[config.mk]
export PLATFORM = ihp-sg13g2
export DESIGN_NAME = hw_demux_buf
export DESIGN_NICKNAME = d
export VERILOG_FILES = /design/src/rtl/hw_demux_buf.sv
export SDC_FILE = /design/constraint.sdc
export NUM_CORES = 1
export LEC_CHECK = 0
export BUFFER_PORTS_ARGS = -buffer_cell sg13g2_buf_2
export CAP_MARGIN = 20
export CORE_AREA = 25 25 92 95
export DETAILED_ROUTE_END_ITERATION = 8
export DIE_AREA = 0 0 117 120
export PLACE_DENSITY = 0.79
export SLEW_MARGIN = 10
export SYNTH_ARGS = -nofsm -noshare
export SYNTH_HDL_FRONTEND = slang
export SYNTH_SLANG_ARGS = --single-unit
[constraint.sdc]
create_clock -name clk -period 1.4 [get_ports clk]
set_input_delay 0 -clock clk [delete_from_list [all_inputs] [get_ports clk]]
set_output_delay 0 -clock clk [all_outputs]
set_load 0.02 [all_outputs]
[src/rtl/hw_demux_buf.sv]
// Registered 1-to-4 demultiplexer: one producer feeds four single-entry lane buffers,
// each drained by its own valid/ack consumer. Also keeps an accept counter and a sticky error flag.
module hw_demux_buf #(
    parameter int DW = 3,
    parameter int CW = 8
) (
    input  logic            clk,
    input  logic            rst,
    input  logic [DW-1:0]   din,
    input  logic [1:0]      sel,
    input  logic            din_vld,
    output logic            din_rdy,
    output logic [4*DW-1:0] dout,
    output logic [3:0]      vld,
    input  logic [3:0]      ack,
    output logic [CW-1:0]   xfer_cnt,
    output logic            ack_err
);

    logic [DW-1:0] data_q [4];
    logic [DW-1:0] data_d [4];
    logic [3:0]    vld_q, vld_d;
    logic [CW-1:0] cnt_q, cnt_d;
    logic          err_q, err_d;
    logic          accept;

    // A lane can take a new word when it is empty or is being drained this cycle.
    assign din_rdy = ~vld_q[sel] | ack[sel];
    assign accept  = din_vld & din_rdy;

    always_comb begin
        vld_d = vld_q;
        cnt_d = cnt_q;
        err_d = err_q | (|(ack & ~vld_q));
        for (int i = 0; i < 4; i++) begin
            data_d[i] = data_q[i];
            if (accept && (sel == 2'(i))) begin
                data_d[i] = din;
                vld_d[i]  = 1'b1;
            end else if (ack[i]) begin
                vld_d[i]  = 1'b0;
            end
        end
        if (accept) begin
            cnt_d = cnt_q + {{(CW-1){1'b0}}, 1'b1};
        end
    end

    always_ff @(posedge clk) begin
        if (rst) begin
            for (int i = 0; i < 4; i++) begin
                data_q[i] <= '0;
            end
            vld_q <= '0;
            cnt_q <= '0;
            err_q <= 1'b0;
        end else begin
            for (int i = 0; i < 4; i++) begin
                data_q[i] <= data_d[i];
            end
            vld_q <= vld_d;
            cnt_q <= cnt_d;
            err_q <= err_d;
        end
    end

    for (genvar g = 0; g < 4; g++) begin : g_lane
        assign dout[g*DW +: DW] = data_q[g];
    end

    assign vld      = vld_q;
    assign xfer_cnt = cnt_q;
    assign ack_err  = err_q;

endmodule
# Word level (Yosys, flattened, before mapping)
# Memories as Yosys holds them, arrays and structs flattened.
# Cells that the tools add are included.
[op_classes] add_sub_neg=1 n_lt_le_gt_ge=1 n_eq_ne=3 muxes=23 bitwise_logic=10 reduce_logical=10
[op_table] operator="$mux 3" n=8
[op_table] operator="$mux 1" n=13
[op_table] operator="$add 8x1->8 const B" n=1
[op_table] operator="$reduce_bool 2->1" n=4
[op_table] operator="$or 1x1->1" n=6
[op_table] operator="$and 4x4->4" n=1
[op_table] operator="$bmux 1 s2" n=2
[op_table] operator="$eq 2x2->1 const B" n=2
[op_table] operator="$logic_and 1x1->1" n=4
[op_table] operator="$not 4->4" n=1
[op_table] operator="$reduce_or 4->1" n=1
[op_table] operator="$lt 2x3->1 const B" n=1
[op_table] operator="$eq 2x1->1 const B" n=1
[op_table] operator="$logic_not 2->1" n=1
[op_table] operator="$and 1x1->1" n=1
[op_table] operator="$not 1->1" n=1
[word_totals] register_bits=13 mem_bits_rw=12 in_bits=12 output_inout_bits=26 elab_cells=55 memories=1
[memory_table] name="data_q" depth=4 word_bits=3 rd=4 rd_ports_with_merged_regs=0 write_ports=4 line="20" text="logic [DW-1:0] data_q [4];"

# Longest topological paths before layout
[depth] depth_word=8 ltp_mapped=5 mapped_depth_nobuf=4

# Worst setup path after synthesis
# No wires, ideal clock.
[synth_timing] path_type="reg-to-reg" start="reg vld_q[3] (netlist: vld[3])" end="reg cnt_q[4] (netlist: xfer_cnt[4])" setup_ns=0.117 arrival_ns=0.924 slack_ns=0.359 stages_incl_launch_ff=6 n_path_buf=1 synth_period_minus_slack_ns=1.041 path_cell_list="dfrbpq_1 > nor2b_2 > mux4_1 > buf_8 > or4_1 > nand2_1"
[synth_between] elab_chain_cells=5
[synth_lines] item="start: declaration" line="22" text="logic [3:0] vld_q, vld_d;"
[synth_lines] item="start signal: assignment" line="61" text="vld_q <= vld_d;"
[synth_lines] item="$bmux 1 s2" line="28" text="assign din_rdy = ~vld_q[sel] | ack[sel];"
[synth_lines] item="$mux 1 (implied by the code)" line="28"
[synth_lines] item="$not 1->1" line="28"
[synth_lines] item="$or 1x1->1" line="28"
[synth_lines] item="$and 1x1->1" line="29" text="assign accept = din_vld & din_rdy;"
[synth_lines] item="end signal: assignment" line="62" text="cnt_q <= cnt_d;"
[synth_lines] item="end: declaration" line="23" text="logic [CW-1:0] cnt_q, cnt_d;"
# No other way between the ends. The select of a mux whose other input is x is not followed.
# A chain may end at the register's enable or synchronous reset.

==> flow_results.xml <==
<?xml version="1.0" encoding="UTF-8"?>
<metrics>
  <group name="run_status">
    <metric name="run_status" unit="">finished clean</metric>
  </group>
  <group name="floorplanning">
    <metric name="core_area" unit="um2">4510</metric>
    <metric name="nWellTaps" unit="">0</metric>
    <metric name="initial_core_util" unit="%">50.2</metric>
    <metric name="floorplan.die.width" unit="um">117</metric>
    <metric name="ios" unit="">38</metric>
    <metric name="num_rows" unit="">18</metric>
    <metric name="die_outline_area" unit="um2">14000</metric>
    <metric name="die-height" unit="um">120</metric>
  </group>
  <group name="cts">
    <metric name="cts_buffers" unit="">5</metric>
    <metric name="maximum_number_of_buffers_from_clock_root_to_sink" unit="">2</metric>
    <metric name="cts_root_buffer" unit="">sg13g2_buf_2</metric>
    <metric name="htreeDepth" unit="">2</metric>
    <metric name="cts_tree" unit="">built</metric>
    <metric name="cts.sink_count" unit="">25</metric>
    <metric name="worstSkewPairLatency" unit="ns">0.21</metric>
    <metric name="clkTransAtPathRegs" unit="ns">0.08</metric>
  </group>
  <group name="cells_and_area">
    <metric name="final_net_count" unit="">220</metric>
    <metric name="area_added_between_synthesis_and_finish" unit="%">29.1</metric>
    <metric name="fin_area" unit="um2">2920</metric>
    <metric name="register_area" unit="um2">1220</metric>
    <metric name="final_common_cell" unit="">sg13g2_buf_2</metric>
    <metric name="mostFrequentLayoutCells" unit="">sg13g2_buf_2 (42), sg13g2_dfrbpq_1 (25), sg13g2_tiehi (25), sg13g2_a21oi_1 (21), sg13g2_nand2_1 (18)</metric>
    <metric name="antenna_cells" unit="">0</metric>
    <metric name="final_layout_size_suffix_gt1_share" unit="%">23.9</metric>
    <metric name="num-fill-cells" unit="">247</metric>
    <metric name="combined_area_of_the_multi_input_logic_cells" unit="um2">931</metric>
  </group>
  <group name="place">
    <metric name="io_buffer_count" unit="">37</metric>
    <metric name="globalplace.congestion" unit="">0.516</metric>
    <metric name="detailed_place.area" unit="um2">2750</metric>
    <metric name="placed_wire_length_estimate" unit="um">4000</metric>
  </group>
  <group name="grt">
    <metric name="grt-ovfl-total" unit="">0</metric>
    <metric name="largest_net_degree_at_the_start_of_global_routing" unit="">9</metric>
    <metric name="grt_antenna_before_repair" unit="">0</metric>
    <metric name="globalRouteTotalUtil" unit="%">5.12</metric>
    <metric name="wire_length_of_the_first_global_routing_pass" unit="um">7790</metric>
    <metric name="vias_in_the_first_global_route" unit="">1137</metric>
  </group>
  <group name="timing">
    <metric name="clock.fmax" unit="GHz">0.822</metric>
    <metric name="min_period_over_period" unit="%">86.9</metric>
    <metric name="setup_violations" unit="">0</metric>
    <metric name="worst_clock_skew_on_the_final_layout" unit="ns">0.00843</metric>
    <metric name="tightestPinTransition" unit="ns">0.298</metric>
    <metric name="setup-tns-final" unit="ns">0</metric>
    <metric name="drv_fanout" unit="">0</metric>
    <metric name="slew-limit-headroom" unit="%">88.1</metric>
    <metric name="finalWorstPathRequiredPeriod" unit="ns">1.22</metric>
    <metric name="report.final.hold_viol_count" unit="">0</metric>
    <metric name="timing_max_transition_violations_final" unit="">0</metric>
    <metric name="rsz_0062_raised_after_global_routing" unit="">false</metric>
  </group>
  <group name="setup_path">
    <metric name="cp-start-kind" unit="">flip-flop</metric>
    <metric name="critPathArrivalTime" unit="ns">1.32</metric>
    <metric name="critical_path.endpoint_type" unit="">flip-flop</metric>
    <metric name="crit_fanout" unit="">7</metric>
    <metric name="setup.worst_path.class" unit="">reg -&gt; reg</metric>
    <metric name="critPathRequiredTime" unit="ns">1.50</metric>
  </group>
  <group name="detailed_routing">
    <metric name="detail_route.wirelength" unit="um">4930</metric>
    <metric name="drt-initial-drc-count" unit="">79</metric>
    <metric name="route.antenna.remaining_nets" unit="">0</metric>
    <metric name="wl_metal2" unit="um">3000</metric>
    <metric name="drt-pass1-iter-count" unit="">4</metric>
    <metric name="metal4RoutedLength" unit="um">71</metric>
    <metric name="routedWlPerCell" unit="um">23.6</metric>
    <metric name="viasPerCell" unit="">5.38</metric>
    <metric name="wl_metal3" unit="um">1850</metric>
    <metric name="drc_errors" unit="">0</metric>
    <metric name="num_vias" unit="">1124</metric>
    <metric name="highest_layer_used_for_signal_routing" unit="">Metal4</metric>
  </group>
  <group name="pwr">
    <metric name="max-vdd-ir-drop" unit="uV">7410</metric>
    <metric name="cellLeakagePower" unit="nW">110</metric>
    <metric name="cellPowerDensity" unit="nW/um2">458</metric>
  </group>
  <group name="synthesis">
    <metric name="syn_inst" unit="">132</metric>
    <metric name="synth_seq_cells" unit="">25</metric>
    <metric name="synth-seq-area-share" unit="%">54.2</metric>
    <metric name="ys_warn_count" unit="">1</metric>
    <metric name="synth.lib_cells_used.distinct" unit="">24</metric>
    <metric name="syn_avg_cell_area" unit="um2">17.1</metric>
    <metric name="cell_area_after_synthesis" unit="um2">2260</metric>
  </group>
  <group name="job">
    <metric name="max_cap_violations" unit="">0</metric>
  </group>
  <group name="worst_hold_path">
    <metric name="hold_class" unit="">in -&gt; reg</metric>
  </group>
</metrics>
worst max-delay path, stage by stage (launching register included):
cell	delay [ns]
sg13g2_dfrbpq_1	0.21
sg13g2_nor2b_1	0.11
sg13g2_nor3_2	0.22
sg13g2_nand2b_1	0.14
sg13g2_a21oi_1	0.06
sg13g2_dlygate4sd3_1	0.38
power breakdown:
group / switching, mW / internal (mW)
sequential: 0.00995 / 0.980
combinational: 0.0664 / 0.0500
clock: 0.152 / 0.0783
total: 0.229 / 1.11
kinds of logic after synthesis:
logic type             synth area share [%]
and+or+nand+nor                        25.3
AOI/OAI and AO/OA                      13.1
DFF                                    54.2
buffers and inverters                  4.65
muxes                                  2.49
other                                 0.321
synth_stat cells, drive strengths merged:
cell type / count / share of area, %
nand3b: 1 / 0.56
or4: 2 / 1.3
nand3: 2 / 0.80
a221oi: 1 / 0.64
dfrbpq: 25 / 54
nor2: 8 / 2.6
nor4: 2 / 1.9
buf: 4 / 2.7
inv: 8 / 1.9
mux4: 1 / 1.7
o21ai: 10 / 4.0
nor2b: 7 / 3.0
a21oi: 21 / 8.4
mux2: 1 / 0.80
nand4: 2 / 0.96
nor3: 2 / 0.80
nand2b: 10 / 4.0
nand2: 18 / 5.8
or3: 4 / 2.6
and2: 1 / 0.40
and4: 1 / 0.64
tiehi: 1 / 0.32
routing by layer:
| metal | up-vias | global-route usage [%] |
|---|---|---|
| Metal3 | 16 | 6.56 |
| Metal4 | 0 | 0 |
| Metal5 | - | 0 |
| Metal1 | 600 | - |
| Metal2 | 508 | 15.1 |
per-stage QoR:
step	power (mW)	utilization, %	setup slack [ns]	instances	hold WS (ns)
after floorplan	1.07	-	0.359	156	0.101
after global placement	1.11	61.1	0.353	195	0.151
after detailed placement	1.12	61.1	0.294	195	0.153
after CTS	1.34	64.3	0.0417	208	0.00119
after global routing	1.39	64.8	0.115	209	0.0122
final	1.34	64.8	0.183	209	0.0233
layout make-up:
| cell class | instances | share of cell area [%] |
|---|---|---|
| clock buffers | 5 | 1.55 |
| clock inverters | 3 | 0.559 |
| inverters | 8 | 1.49 |
| multi-input cells | 94 | 31.9 |
| flip-flops and latches | 25 | 42.0 |
| tie cells | 25 | 6.22 |
| repair buffers | 49 | 16.3 |
worst paths after layout:
path | from | to | slack (ns) | depth (start not counted)
min reg2reg | data_q[0][2] | data_q[0][2] | 0.32 | 2
max | vld[2] | data_q[2][1] | 0.18 | 5
min | ack[3] | vld[3] | 0.02 | 3
max reg2reg | vld[2] | data_q[2][1] | 0.18 | 5
timing repair:
action | CTS | global route
endpoints found under the hold margin | 11 | 1
hold buffers | 5 | 1
endpoints found under the setup margin | 0 | 1
setup buffers | 0 | 0
resized for setup | 0 | 1
sequential cells by signal, summed over array words and instances (netlist names):
signal and cells:
ack_err 1, xfer_cnt 8, vld 4, data_q 12
Power figures use the tool's default switching activity.
